==> src/rtl/vr_pkg.sv <==
// Shared types and helpers for the valid/ready blocks.
// No logic, so no latency or backpressure of its own.
package vr_pkg;

    typedef enum logic [1:0] {
        IDLE = 2'b01,
        LOCK = 2'b10
    } vr_state_e;

    // Index width for n requesters; never below 1 bit.
    function automatic int vr_idx_w(input int n);
        return (n > 1) ? $clog2(n) : 1;
    endfunction

endpackage

==> src/rtl/vr_rr_pick.sv <==
// Round-robin search: first set request after ptr, wrapping modulo NREQ.
// Latency: combinational. No backpressure; it only searches.
module vr_rr_pick
    import vr_pkg::*;
#(
    parameter  int NREQ = 4,
    localparam int IW   = vr_idx_w(NREQ)
) (
    input  logic [NREQ-1:0] req,
    input  logic [IW-1:0]   ptr,
    output logic            found,
    output logic [IW-1:0]   idx
);

    logic [IW-1:0] cand;

    // Walk from the far end so the candidate nearest ptr+1 is written last and wins.
    always_comb begin
        found = 1'b0;
        idx   = '0;
        cand  = '0;
        for (int k = NREQ; k >= 1; k--) begin
            cand = IW'((int'(ptr) + k) % NREQ);
            if (req[cand]) begin
                found = 1'b1;
                idx   = cand;
            end
        end
    end

endmodule

==> src/rtl/vr_rr_arbiter.sv <==
// Packet-locked round-robin arbiter onto one registered valid/ready output.
// Latency: 1 arbitration cycle per packet, then 1 cycle per beat. Backpressure: ReqRdy is low whenever the output register is full and stalled.
module vr_rr_arbiter
    import vr_pkg::*;
#(
    parameter  int NREQ = 4,
    parameter  int DW   = 8,
    localparam int IW   = vr_idx_w(NREQ)
) (
    input  logic               Clk,
    input  logic               Rstn,
    input  logic               Clear,
    input  logic [NREQ*DW-1:0] ReqData,
    input  logic [NREQ-1:0]    ReqVld,
    input  logic [NREQ-1:0]    ReqLast,
    output logic [NREQ-1:0]    ReqRdy,
    output logic [DW-1:0]      DataOut,
    output logic               DataOutLast,
    output logic [IW-1:0]      DataOutId,
    output logic               DataOutVld,
    input  logic               DataOutRdy,
    output logic               Busy
);

    vr_state_e     state;
    logic [IW-1:0] gnt;
    logic [IW-1:0] ptr;
    logic [IW-1:0] pick_idx;
    logic          pick_found;
    logic          out_free;
    logic          accept;
    logic          transmit;

    assign out_free = !DataOutVld || DataOutRdy;
    assign transmit = DataOutVld && DataOutRdy;
    assign accept   = (state == LOCK) && out_free && ReqVld[gnt];
    assign Busy     = (state == LOCK);

    always_comb begin
        ReqRdy = '0;
        if ((state == LOCK) && out_free) begin
            ReqRdy[gnt] = 1'b1;
        end
    end

    vr_rr_pick #(
        .NREQ (NREQ)
    ) u_pick (
        .req   (ReqVld),
        .ptr   (ptr),
        .found (pick_found),
        .idx   (pick_idx)
    );

    // ptr starts at NREQ-1 so requester 0 wins the first arbitration.
    always_ff @(posedge Clk or negedge Rstn) begin
        if (!Rstn) begin
            state       <= IDLE;
            gnt         <= '0;
            ptr         <= IW'(NREQ - 1);
            DataOut     <= '0;
            DataOutLast <= 1'b0;
            DataOutId   <= '0;
            DataOutVld  <= 1'b0;
        end else if (Clear) begin
            state       <= IDLE;
            gnt         <= '0;
            ptr         <= IW'(NREQ - 1);
            DataOut     <= '0;
            DataOutLast <= 1'b0;
            DataOutId   <= '0;
            DataOutVld  <= 1'b0;
        end else begin
            case (state)
                IDLE: begin
                    if (pick_found) begin
                        gnt   <= pick_idx;
                        state <= LOCK;
                    end
                end
                LOCK: begin
                    if (accept && ReqLast[gnt]) begin
                        ptr   <= gnt;
                        state <= IDLE;
                    end
                end
                default: state <= IDLE;
            endcase

            if (accept) begin
                DataOut     <= ReqData[int'(gnt)*DW +: DW];
                DataOutLast <= ReqLast[gnt];
                DataOutId   <= gnt;
                DataOutVld  <= 1'b1;
            end else if (transmit) begin
                DataOutVld  <= 1'b0;
            end
        end
    end

endmodule

==> config.mk <==
export PLATFORM = ihp-sg13g2
export DESIGN_NAME = vr_rr_arbiter
export DESIGN_NICKNAME = d
export VERILOG_FILES = /design/src/rtl/vr_pkg.sv /design/src/rtl/vr_rr_pick.sv /design/src/rtl/vr_rr_arbiter.sv
export SDC_FILE = /design/constraint.sdc
export NUM_CORES = 1
export LEC_CHECK = 0
export ABC_AREA = 0
export BUFFER_PORTS_ARGS = -buffer_cell sg13g2_buf_2
export CAP_MARGIN = 10
export CORE_MARGIN = 25
export CORE_UTILIZATION = 40
export CTS_CLUSTER_SIZE = 4
export DETAILED_ROUTE_END_ITERATION = 10
export PLACE_DENSITY = 0.7
export SLEW_MARGIN = 20
export SYNTH_ARGS = -nofsm -noshare
export SYNTH_HDL_FRONTEND = slang
export SYNTH_SLANG_ARGS = --single-unit
==> constraint.sdc <==
create_clock -name Clk -period 1.4 [get_ports Clk]
set_clock_uncertainty 0.2 [all_clocks]
set_input_delay 0 -clock Clk [delete_from_list [all_inputs] [get_ports Clk]]
set_output_delay 0 -clock Clk [all_outputs]
set_load 0.03 [all_outputs]
## After elaboration in Yosys (flattened, before gate mapping)

Index checks and enable logic that the tools add are counted.

| storage, ports and cells | value |
|---|---|
| register bits after elaboration | 18 |
| input bits | 44 |
| output and inout bits | 17 |
| logic and storage cells | 80 |

| operators by class | value |
|---|---|
| $add $sub $neg | 4 |
| $lt $le $gt $ge | 6 |
| eq/ne operators | 4 |
| shift-type cells | 1 |
| mux-type cells | 42 |
| reductions and logical operators | 16 |

Operators by type and width:

| kind | number |
|---|---|
| 32-bit by 6-bit variable part select with 8-bit output | 1 |
| 2-bit 2-to-1 mux | 15 |
| 1-bit 2-to-1 mux | 16 |
| 8-bit 2-to-1 mux | 2 |
| 2-bit by 3-bit less-than comparator with 1-bit output, second input constant | 5 |
| 1-bit binary-select mux with 2-bit select | 6 |
| 2-bit nonzero test | 5 |
| 2-bit AND reduction | 3 |
| 1-bit logical AND | 5 |
| 2-bit by 1-bit adder with 2-bit output, second input constant | 2 |
| 2-bit adder, second input constant | 2 |
| 4-bit 2-to-1 mux | 1 |
| 2-bit one-hot mux with 2 select lines | 1 |
| 3-bit by 2-bit != test with 1-bit output, second input constant | 1 |
| 3-bit != test, second input constant | 1 |
| 3-bit nonzero test | 1 |
| 1-bit demux with 2-bit select | 1 |
| 2-bit by 1-bit equality test with 1-bit output, second input constant | 1 |
| 2-bit equality test, second input constant | 1 |
| 2-bit by 1-bit >= comparator with 1-bit output, second input constant | 1 |
| 1-bit logical NOT | 1 |
| 1-bit logical OR | 1 |

## Longest topological paths before layout

Gate-level depths: netlist (run 1).

| depth | value |
|---|---|
| depth in word-level cells | 10 |
| depth in mapped cells | 6 |
| gate-level depth less buffers | 4 |

## Cells and area by module

A second synthesis (run 1) with hierarchy kept.

| unflattened totals | value |
|---|---|
| cell total of the unflattened synthesis | 121 |
| area, all modules | 2130.0 µm² |

By module, submodules not included:

| module | times used | cells an instance | area each (µm²) | seq. area each (µm²) |
|---|---|---|---|---|
| vr_rr_arbiter | 1 | 106 | 1988.5 | 881.8 |
| vr_rr_pick | 1 | 15 | 141.5 | 0.0 |

## Worst setup path before layout (run 1)

OpenSTA, ideal clock, no wires.

| path | value |
|---|---|
| kind | flip-flop to flip-flop |
| start | register gnt[0] |
| end | register DataOutId[0] |
| library setup time | 126 ps |
| arrival | 822 ps |
| data required time | 1074 ps |
| slack | 252 ps |
| stages on the path, launching flop included | 7 |
| buffers on the path | 2 |
| period minus slack after synthesis | 1148 ps |
| cell sequence | dfrbpq_1 buf_16 mux4_1 nand3_1 buf_4 nand2_1 a21oi_1 |

| on the way | value |
|---|---|
| cells in the longest elaborated chain, start to end | 4 |
| elaborated cells between the ends (all ways) | 6 |
| those cells by class | mux (4); reduce/logical (2) |

RTL lines:

| item | line | text |
|---|---|---|
| from (decl) | vr_rr_arbiter.sv:26 | `logic [IW-1:0] gnt;` |
| from (signal assigned) | vr_rr_arbiter.sv:77 | `gnt <= pick_idx;` |
| 1-bit binary-select mux with 2-bit select | vr_rr_arbiter.sv:36 | `assign accept = (state == LOCK) && out_free && ReqVld[gnt];` |
| 1-bit 2-to-1 mux (not written as such) | vr_rr_arbiter.sv:36 |  |
| 1-bit logical AND | vr_rr_arbiter.sv:36 |  |
| 2-bit nonzero test (no line) | n/a |  |
| to (signal assigned) | vr_rr_arbiter.sv:93 | `DataOutId <= gnt;` |
| to (decl) | vr_rr_arbiter.sv:19 | `output logic [IW-1:0] DataOutId,` |

Several ways; a longest one is shown, not always the timed one. The select of a mux whose other input is x is not followed.
A chain may end at the register's enable or synchronous reset.

## Worst setup path in the final report (run 1)

| path | value |
|---|---|
| start | input port ReqVld[2] |
| end | register DataOutVld |

| on the way | value |
|---|---|
| cells in the longest elaborated chain, start to end | 5 |
| elaborated cells between the ends (all ways) | 6 |
| those cells by class | mux (4); reduce/logical (2) |

RTL lines:

| item | line | text |
|---|---|---|
| from (decl) | vr_rr_arbiter.sv:14 | `input logic [NREQ-1:0] ReqVld,` |
| 1-bit binary-select mux with 2-bit select * | vr_rr_arbiter.sv:36 |  |
| 1-bit 2-to-1 mux (not written as such) * | vr_rr_arbiter.sv:36 |  |
| 1-bit logical AND * | vr_rr_arbiter.sv:36 |  |
| 1-bit 2-to-1 mux | vr_rr_arbiter.sv:90 | `if (accept) begin` |
| 1-bit 2-to-1 mux | vr_rr_arbiter.sv:65 | `end else if (Clear) begin` |
| to (signal assigned) | vr_rr_arbiter.sv:64 | `DataOutVld <= 1'b0;` |
| to (signal assigned) | vr_rr_arbiter.sv:94 | `DataOutVld <= 1'b1;` |
| to (signal assigned) | vr_rr_arbiter.sv:96 | `DataOutVld <= 1'b0;` |
| to (decl) | vr_rr_arbiter.sv:20 | `output logic DataOutVld,` |

Mark *: on every way between the ends. The rest lies on a longest branch, timed or not. The select of a mux whose other input is x is not followed.

==> results of run 1 <==
-- area by class of cell --
type / instances / area [µm²] / share of cell area (%)
repair buffers: 115 / 1332 / 38.35
multi-input cells: 94 / 1159 / 33.39
flip-flops and latches: 18 / 881.8 / 25.39
clock buffers: 5 / 72.58 / 2.090
inverters: 3 / 16.33 / 0.4702
clock inverters: 2 / 10.89 / 0.3135
-- layer usage --
metal	global-route usage [%]	wire length, µm
Metal5	0	0
Metal4	0	220
Metal3	8.234	2616
Metal2	17.10	3986
-- final timing paths --
check	from	endpoint	slack, ns	cells past startpoint
worst max-delay path	ReqVld[2]	DataOutVld$_DFFE_PN0P_	0.08	6
worst max register to register	gnt[1]$_DFFE_PN0P_	ptr[0]$_DFFE_PN1P_	0.09	6
max in group asynchronous	Rstn	DataOutId[0]$_DFFE_PN0P_	0.54	3
worst min-delay path	ReqData[25]	DataOut[1]$_DFFE_PN0P_	-0.006	4
min in group asynchronous	Rstn	DataOutLast$_DFFE_PN0P_	0.16	2
worst min register to register	DataOut[5]$_DFFE_PN0P_	DataOut[5]$_DFFE_PN0P_	0.10	2
-- where the power goes --
part | switching (W) | total [W] | internal [W]
combinational | 0.000148 | 0.000365 | 0.000217
clock | 0.000119 | 0.000255 | 0.000135
sequential | 0.0000135 | 0.000755 | 0.000741
-- stage by stage --
stage | utilization [%] | setup TNS (ns) | hold slack (ns) | cell area (µm²) | setup WS, ns
floorplan | - | 0 | -0.1030 | 2206 | 0.2518
global placement | 50.84 | 0 | -0.02043 | 2682 | 0.08108
detailed placement | 50.84 | 0 | -0.02053 | 2682 | 0.02644
CTS | 65.15 | 0 | 0.0005113 | 3436 | 0.04105
global route | 65.84 | -0.0002096 | 0.001373 | 3473 | -0.0002096
finish | 65.84 | 0 | -0.005583 | 3473 | 0.08074
-- critical path, delay by kind of cell --
| family | cells | cell delay, ns |
|---|---|---|
| buffers and inverters | 3 | 0.85 |
| multiplexers | 1 | 0.23 |
| AND/OR/NAND/NOR | 1 | 0.05 |
| AO/OA/AOI/OAI | 1 | 0.06 |
-- placed cells by master (no fill, tap or decap) --
master	netlist	layout
mux4_1	10	10
dfrbpq_1	18	18
or2_1	1	1
buf_4	3	8
nor4_2	0	1
nand3_1	4	4
a21oi_1	16	16
nor3_1	2	2
nor2_1	6	6
dlygate4sd3_1	0	40
or4_1	1	1
buf_1	2	10
nor2b_1	3	3
mux2_1	4	4
and3_1	2	2
buf_2	1	62
a21o_1	3	3
a22oi_1	1	1
inv_1	3	5
nand3b_1	1	1
and2_1	4	4
nand2_1	28	28
nand2b_1	3	3
o21ai_1	4	4
-- sequential cells by signal (all words and copies together) (netlist names) --
register,flops
gnt,2
DataOutId,2
DataOut,8
DataOutLast,1
ptr,2
DataOutVld,1
state,2
-- repair_timing --
item	4_1_cts	5_1_grt
pin swaps	0	2
setup buffers	0	3
hold buffers	41	0
setup endpoints to repair	1	8
gates cloned	0	0
resized for setup	1	4
endpoints found under the hold margin	20	0
-- logic make-up after synthesis --
family / Yosys count / share of synthesized area (%)
compound gates: 24 / 10.44
flops: 18 / 39.97
mux: 14 / 20.56
simple gates: 56 / 21.05
buf+inv: 12 / 7.977
==> flow_metrics.py, run 1 <==
metrics = {
    "yosys": {
        "synthFlopType": "dfrbpq_1",
        "avgSynthCellArea_um2": 17.79,
        "ys_seq_elements": 18,
        "syn_area_um2": 2206,
        "yosysMostFrequentCell": "nand2_1",
        "synthTopCellsByCount": "28 x nand2_1, 18 x dfrbpq_1, 16 x a21oi_1",
        "synth_cells": 124,
        "yosysTopAreaCellShare_pct": 39.97,
        "yosysTopAreaCell": "dfrbpq_1",
        "ys_top_cells_by_area": "dfrbpq_1 40%, mux4_1 17%, nand2_1 9.2%",
        "yosys_warnings": 1,
        "synth.distinct_cells": 25,
        "syn-num-nets": 168,
        "yosysSeqAreaShare_pct": 39.97,
    },
    "timing": {
        "fin_crit_sh_pct": 94.23,
        "fin_crit_ns": 1.319,
        "finalSetupViolCount": 0,
        "maxSlewViolCount": 0,
        "hold_slack_ns": -0.005583,
        "timing.fmax_mhz": 758.0,
        "worstMarginPinSlew_ns": 0.2372,
        "max-slew-margin-rel_pct": 90.54,
        "final_hold_viol_count": 1,
        "drv_fanout": 0,
    },
    "drt": {
        "wire_per_inst_um": 28.79,
        "wirelength_mm": 6.824,
        "ant_nets": 0,
        "route.detailed.drc": 0,
        "drt_iter0_markers": 102,
        "viasPerCell": 5.684,
        "via_count": 1347,
        "firstDrtPassIters": 4,
    },
    "die": {
        "die_area_um2": 15440,
        "io_pins": 61,
        "core_um2": 5274,
        "start_util_pct": 41.83,
        "die_w_um": 124.3,
        "die_y_um": 124.3,
        "nWellTaps": 0,
        "core.rowCount": 19,
    },
    "run": {
        "maxCapViolations": 0,
    },
    "placed_design": {
        "dp.cells": 187,
        "portBuffers": 60,
        "gp_congestion": 0.5721,
        "dp.final_hpwl_mm": 5.203,
    },
    "grt": {
        "grt_overflow": 0,
        "grt_pass1_vias": 1386,
        "grt_max_degree": 9,
        "grt_pass1_wl_mm": 10.25,
        "grt_usage_pct": 6.068,
        "antenna_found_initial": 0,
    },
    "worst_setup_path": {
        "cp_data_required_time_ns": 1.27,
        "crit_path_end_kind": "register",
        "worst-path-max-fanout": 7,
        "max_stage_delay_ns": 0.38,
        "crit_type": "primary input to register",
        "crit_path_frequent_cell": "dlygate4sd3_1",
        "critPathArrivalTime_ns": 1.19,
        "cp_slowest_cell": "dlygate4sd3_1",
        "cp-start-kind": "primary input",
        "cp_cell_sequence": "dlygate4sd3_1 -> buf_2 -> mux4_1 -> nand2_1 -> a21oi_1 -> dlygate4sd3_1",
    },
    "power_and_ir_drop": {
        "peakVddDrop_mv": 6.093,
        "p_total_w": 0.001375,
        "p_per_area_nw_per_um2": 395.9,
        "p_leak_nw": 140.4,
    },
    "clocking": {
        "clk-insertion-delay-late_ns": 0.19,
        "cts_max_path_buffers": 2,
        "clk_pin_slew_ns": 0.04,
        "cts_buffers": 5,
        "cts_max_level": 2,
        "cts_tree": "done",
        "cts_num_sinks": 18,
        "clockRootBuffer": "buf_4",
    },
    "hold_path": {
        "hold_class": "primary input to register",
    },
    "final_layout": {
        "fillCellCount": 268,
        "antenna_cells": 0,
        "fin_nets": 281,
        "layout.cells.non_filler": 237,
        "area_growth_syn_to_layout_pct": 57.40,
        "drive_gt1_share_pct": 29.96,
    },
    "outcome": {
        "status": "finished with violations",
        "violations": "hold timing",
    },
}
Power figures use the tool's default switching activity.
==> run 2: changes to the inputs <==
Settings changed: BUFFER_PORTS_ARGS -buffer_cell sg13g2_buf_2 to not set, DONT_BUFFER_PORTS set to 1, PLACE_DENSITY 0.7 to 0.57, SLEW_MARGIN 20 to 10, SYNTH_HIERARCHICAL set to 1.
==> run 2 against run 1 <==
Effect of this change: the run now ends clean; via count shrank 16%; register-to-register slack is essentially flat; critical path depth is the same; largest power group unchanged; global-route usage shrank 0.74 points; sequential power grew 2%; critical endpoint is now ptr[0]$_DFFE_PN1P_; synthesized cell count shrank 2.4%; critical path type unchanged; clock power is essentially flat; routed wire length shrank 12%; utilization shrank 6.2 points; sequential cell count is the same; total power shrank 4.0%.
==> flow_metrics.py, run 2 <==
metrics = {
    "final_layout": {
        "layout.cells.non_filler": 178,
        "final_cell_mix": "44 x dlygate4sd3_1, 21 x nand2_1, 17 x dfrbpq_1",
        "layout_commonest_cell": "dlygate4sd3_1",
        "fillCellCount": 260,
        "stdcell_area_um2": 2939,
        "register_area_um2": 883.6,
        "drive_gt1_share_pct": 6.742,
        "largest_reg_flops": 8,
        "multi_input_area_um2": 1114,
        "largest-register": "DataOut",
        "fin_nets": 222,
        "area_growth_syn_to_layout_pct": 37.99,
        "final_core_util_pct": 59.60,
        "antenna_cells": 0,
    },
    "yosys": {
        "synthFlopType": "dfrbpq_1",
        "syn_area_um2": 2130,
        "yosys_warnings": 4,
        "ys_top_cells_by_area": "dfrbpq_1 41%, mux4_1 16%, nand2_1 7.2%",
        "yosysSeqAreaShare_pct": 41.40,
        "yosysMostFrequentCell": "nand2_1",
        "synthTopCellsByCount": "21 x nand2_1, 18 x dfrbpq_1, 16 x a21oi_1",
        "yosysTopAreaCell": "dfrbpq_1",
        "yosysTopAreaCellShare_pct": 41.40,
        "synth.distinct_cells": 26,
        "syn-num-nets": 165,
        "synth_cells": 121,
        "ys_seq_elements": 18,
        "avgSynthCellArea_um2": 17.60,
    },
    "drt": {
        "drt_iter0_markers": 62,
        "wire_per_inst_um": 33.63,
        "route.detailed.drc": 0,
        "wirelength_mm": 5.986,
        "viasPerCell": 6.388,
        "firstDrtPassIters": 4,
        "ant_nets": 0,
        "via_count": 1137,
    },
    "timing": {
        "final_hold_viol_count": 0,
        "fin_crit_sh_pct": 95.03,
        "max-slew-margin-rel_pct": 87.97,
        "fin_crit_ns": 1.330,
        "timing.fmax_mhz": 751.6,
        "maxSlewViolCount": 0,
        "worstMarginPinSlew_ns": 0.3015,
        "rsz0062_at_grt": "true",
        "drv_fanout": 0,
        "finalSetupViolCount": 0,
    },
    "grt": {
        "grt_pass1_vias": 1104,
        "grt_pass1_wl_mm": 8.668,
        "grt_usage_pct": 5.329,
        "grt_overflow": 0,
        "grt_max_degree": 21,
        "antenna_found_initial": 0,
    },
    "worst_setup_path": {
        "crit_type": "primary input to register",
        "cp_cell_sequence": "dlygate4sd3_1 -> nand2_1 -> o21ai_1 -> dlygate4sd3_1 -> a221oi_1 -> nand2b_1",
        "crit_path_end_kind": "register",
        "critPathArrivalTime_ns": 1.20,
        "cp-start-kind": "primary input",
        "cp_data_required_time_ns": 1.27,
        "max_stage_delay_ns": 0.42,
        "cp_slowest_cell": "dlygate4sd3_1",
        "crit_path_frequent_cell": "dlygate4sd3_1",
        "cp_top_family": "buffers and inverters",
        "worst-path-max-fanout": 4,
        "crit_buf_inv": 2,
    },
    "die": {
        "start_util_pct": 43.19,
        "die_y_um": 123.0,
        "io_pins": 61,
        "die_area_um2": 15120,
        "core.rowCount": 18,
        "core_um2": 4932,
        "nWellTaps": 0,
        "die_w_um": 123.0,
    },
    "run": {
        "maxCapViolations": 0,
    },
    "clocking": {
        "cts_setup_buffers": 0,
        "cts_buffers": 5,
        "clockRootBuffer": "buf_4",
        "cts_max_level": 2,
        "cts_num_sinks": 18,
        "cts_tree": "done",
        "clk_pin_slew_ns": 0.04,
        "cts_max_path_buffers": 2,
        "clk-insertion-delay-late_ns": 0.19,
    },
    "power_and_ir_drop": {
        "p_leak_nw": 147.5,
        "p_per_area_nw_per_um2": 449.0,
        "peakVddDrop_mv": 6.049,
    },
    "placed_design": {
        "dp.final_hpwl_mm": 4.108,
        "portBuffers": 0,
        "placed_area_um2": 2097,
        "gp_congestion": 0.5757,
        "dp.cells": 122,
    },
    "hold_path": {
        "hold_class": "primary input to register",
    },
    "outcome": {
        "status": "completed",
    },
}
==> run 2: metal layers <==
metal / vias to the layer above / routed length [µm] / global-route usage, %
Metal5: - / 20 / 0
Metal4: 4 / 99 / 0
Metal3: 32 / 2258 / 7.138
Metal2: 537 / 3607 / 15.13
Metal1: 564 / - / -
==> run 2: worst reg2reg max path, stage delays in order, from the launching register on <==
cell and delay [ns]:
dfrbpq_2 0.23, nand3_1 0.05, o21ai_1 0.07, dlygate4sd3_1 0.41
a221oi_1 0.15, nand2b_1 0.09
==> run 2: logic make-up (layout without fill, tap and decap cells) <==
logic type,Yosys count,count (layout),synth area share [%]
AND/OR/NAND/NOR,51,51,20.53
multiplexers,15,15,21.21
flip-flops,18,18,41.40
AO/OA/AOI/OAI,23,23,10.56
buffers and inverters,14,71,6.303
==> run 2: power breakdown <==
group          internal [W]  switching (W)  total (W)
registers          0.000742      0.0000305   0.000772
logic              0.000182       0.000111   0.000293
clock network      0.000135       0.000119   0.000255
total               0.00106       0.000261    0.00132
==> run 2: stage by stage <==
stage               worst slack (ns)  power (W)  hold slack [ns]   TNS (ns)
finish                       0.06955   0.001320         0.008529          0
global route               -0.006212   0.001371          0.04432  -0.009990
CTS                          0.02448   0.001317         0.008680          0
detailed placement           0.05523  0.0009744          -0.1339          0
global placement              0.1127  0.0009728          -0.1338          0
floorplan                     0.2167  0.0009565          -0.1030          0
==> run 2: what timing repair did <==
action                                  in CTS  in global routing
resized for setup                            0                  2
hold buffers                                44                  0
endpoints found under the setup margin       0                 11
endpoints found under the hold margin       36                  0
==> run 2: final cells by class <==
| class | instances | area share [%] |
|---|---|---|
| sequential | 18 | 30.06 |
| inverter | 7 | 1.358 |
| multi-input combinational | 89 | 37.90 |
| clock inverter | 2 | 0.3704 |
| clock buffer | 5 | 2.469 |
| timing repair buffer | 57 | 27.84 |
==> run 2: worst paths after layout <==
kind	slack (ns)	endpoint	from	depth (start not counted)
setup / recovery	0.07	ptr[0]$_DFFE_PN1P_	ReqVld[0]	6
hold / removal	0.009	gnt[0]$_DFFE_PN0P_	ReqVld[3]	5
setup reg to reg	0.09	ptr[0]$_DFFE_PN1P_	gnt[1]$_DFFE_PN0P_	5
hold reg to reg	0.17	ptr[0]$_DFFE_PN1P_	ptr[0]$_DFFE_PN1P_	3
max in group asynchronous	0.28	DataOut[7]$_DFFE_PN0P_	Rstn	3
min in group asynchronous	0.16	DataOut[3]$_DFFE_PN0P_	Rstn	1
==> run 3: changes to the inputs <==
Clock period 1.4 ns to 1.6 ns, I/O delays scaled along.
==> run 3 against run 2 <==
Effect of this change: critical path depth up 1; clock power fell by 13%; global-route usage is 0.12 points lower; largest cell class unchanged; largest power group unchanged; highest routed layer is now Metal4.
==> flow_metrics.py, run 3 (same netlist as run 2, synthesis figures left out) <==
metrics = {
    "outcome": {
        "status": "completed",
    },
    "die": {
        "start_util_pct": 43.19,
        "die_y_um": 123.0,
        "core_um2": 4932,
        "die_area_um2": 15120,
        "io_pins": 61,
        "nWellTaps": 0,
        "core.rowCount": 18,
        "die_w_um": 123.0,
    },
    "timing": {
        "rsz0062_at_grt": "false",
        "fin_crit_ns": 1.475,
        "final_hold_viol_count": 0,
        "finalSetupViolCount": 0,
        "drv_fanout": 0,
        "timing.fmax_mhz": 678.1,
        "layout_setup_ws_ns": 0.1254,
        "max-slew-margin-rel_pct": 84.01,
        "fin_tns_setup_ns": 0,
        "worstMarginPinSlew_ns": 0.4008,
        "maxSlewViolCount": 0,
        "fin_crit_sh_pct": 92.16,
    },
    "worst_setup_path": {
        "cp-start-kind": "register",
        "cp_top_family": "buffers and inverters",
        "max_stage_delay_ns": 0.39,
        "critPathArrivalTime_ns": 1.34,
        "cp_data_required_time_ns": 1.47,
        "cp_cell_sequence": "inv_1 -> mux2_1 -> a22oi_1 -> o21ai_1 -> dlygate4sd3_1 -> mux2_1 -> nor2b_1",
        "crit_buf_inv": 2,
        "worst-path-max-fanout": 6,
        "crit_path_frequent_cell": "mux2_1",
        "crit_path_end_kind": "register",
        "regToRegSetupSlack_ns": 0.13,
        "cp_slowest_cell": "dlygate4sd3_1",
        "crit_type": "register to register",
    },
    "clocking": {
        "cts_buffers": 5,
        "clockRootBuffer": "buf_4",
        "clk_pin_slew_ns": 0.04,
        "cts_max_path_buffers": 2,
        "cts_tree": "done",
        "cts_num_sinks": 18,
        "clk-insertion-delay-late_ns": 0.18,
        "cts_setup_buffers": 0,
        "cts_max_level": 2,
    },
    "hold_path": {
        "hold_class": "primary input to register",
    },
    "placed_design": {
        "portBuffers": 0,
        "placed_area_um2": 2079,
        "dpl_worst_slack_ns": 0.2681,
        "gp_congestion": 0.5708,
        "dp.final_hpwl_mm": 3.989,
        "dp.cells": 120,
    },
    "power_and_ir_drop": {
        "peakVddDrop_mv": 4.105,
        "p_per_area_nw_per_um2": 391.1,
        "p_leak_nw": 150.3,
    },
    "drt": {
        "firstDrtPassIters": 4,
        "wirelength_mm": 5.927,
        "viasPerCell": 6.022,
        "wire_per_inst_um": 33.30,
        "via_count": 1072,
        "route.detailed.drc": 0,
        "ant_nets": 0,
        "drt_iter0_markers": 67,
    },
    "final_layout": {
        "largest_reg_flops": 8,
        "layout_commonest_cell": "dlygate4sd3_1",
        "drive_gt1_share_pct": 4.494,
        "final_cell_mix": "45 x dlygate4sd3_1, 21 x nand2_1, 18 x dfrbpq_1",
        "stdcell_area_um2": 2948,
        "antenna_cells": 0,
        "area_growth_syn_to_layout_pct": 38.42,
        "largest-register": "DataOut",
        "fin_nets": 222,
        "final_core_util_pct": 59.79,
        "layout.cells.non_filler": 178,
    },
    "grt": {
        "grt_max_degree": 21,
        "grt_usage_pct": 5.212,
        "grt_pass1_vias": 1063,
        "antenna_found_initial": 0,
        "grt_overflow": 0,
        "grt_pass1_wl_mm": 8.496,
    },
    "run": {
        "maxCapViolations": 0,
    },
}
-- run 3: through the flow --
stage,hold WS [ns],power (W)
2_1_floorplan,-0.1030,0.0008370
3_3_place_gp,-0.1347,0.0008469
3_5_place_dp,-0.1341,0.0008496
4_1_cts,0.009396,0.001153
5_1_grt,0.02562,0.001200
6_report,0.01575,0.001153
-- run 3: power by group --
| part | internal [W] | switching [W] |
|---|---|---|
| combinational | 0.000162 | 0.0000967 |
| sequential | 0.000648 | 0.0000248 |
| clock | 0.000118 | 0.000103 |
-- run 3: worst reg2reg max path, delay by kind of cell (launching register included) --
kind / cells / stage delay [ns]
flops: 1 / 0.17
compound gates: 2 / 0.14
simple gates: 1 / 0.07
buf+inv: 2 / 0.48
mux: 2 / 0.30
-- run 3: timing repair --
item,4_1_cts,5_1_grt
hold buffers,46,0
setup endpoints to repair,0,1
endpoints found under the hold margin,36,0
resized for setup,0,1
-- run 3: worst paths after layout --
check | startpoint | endpoint | depth (start not counted)
worst max-delay path | ptr[1]$_DFFE_PN1P_ | gnt[0]$_DFFE_PN0P_ | 7
worst min-delay path | ReqLast[1] | DataOutLast$_DFFE_PN0P_ | 3
worst max register to register | ptr[1]$_DFFE_PN1P_ | gnt[0]$_DFFE_PN0P_ | 7
worst min register to register | ptr[0]$_DFFE_PN1P_ | ptr[0]$_DFFE_PN1P_ | 3
max in group asynchronous | Rstn | DataOut[1]$_DFFE_PN0P_ | 3
min in group asynchronous | Rstn | DataOut[4]$_DFFE_PN0P_ | 1
-- run 3: final cells by class --
type	count	area, µm²
flip-flops and latches	18	881.8
clock buffers	5	72.58
repair buffers	57	829.2
multi-input cells	89	1114
inverters	7	39.92
fillers	245	1983
clock inverters	2	10.89
-- run 3: per-layer routing --
metal	up-vias	track usage [%]	wire, µm
Metal1	562	-	-
Metal2	481	14.80	3609
Metal3	29	6.816	2129
Metal4	0	0.2088	187
Metal5	-	0	0
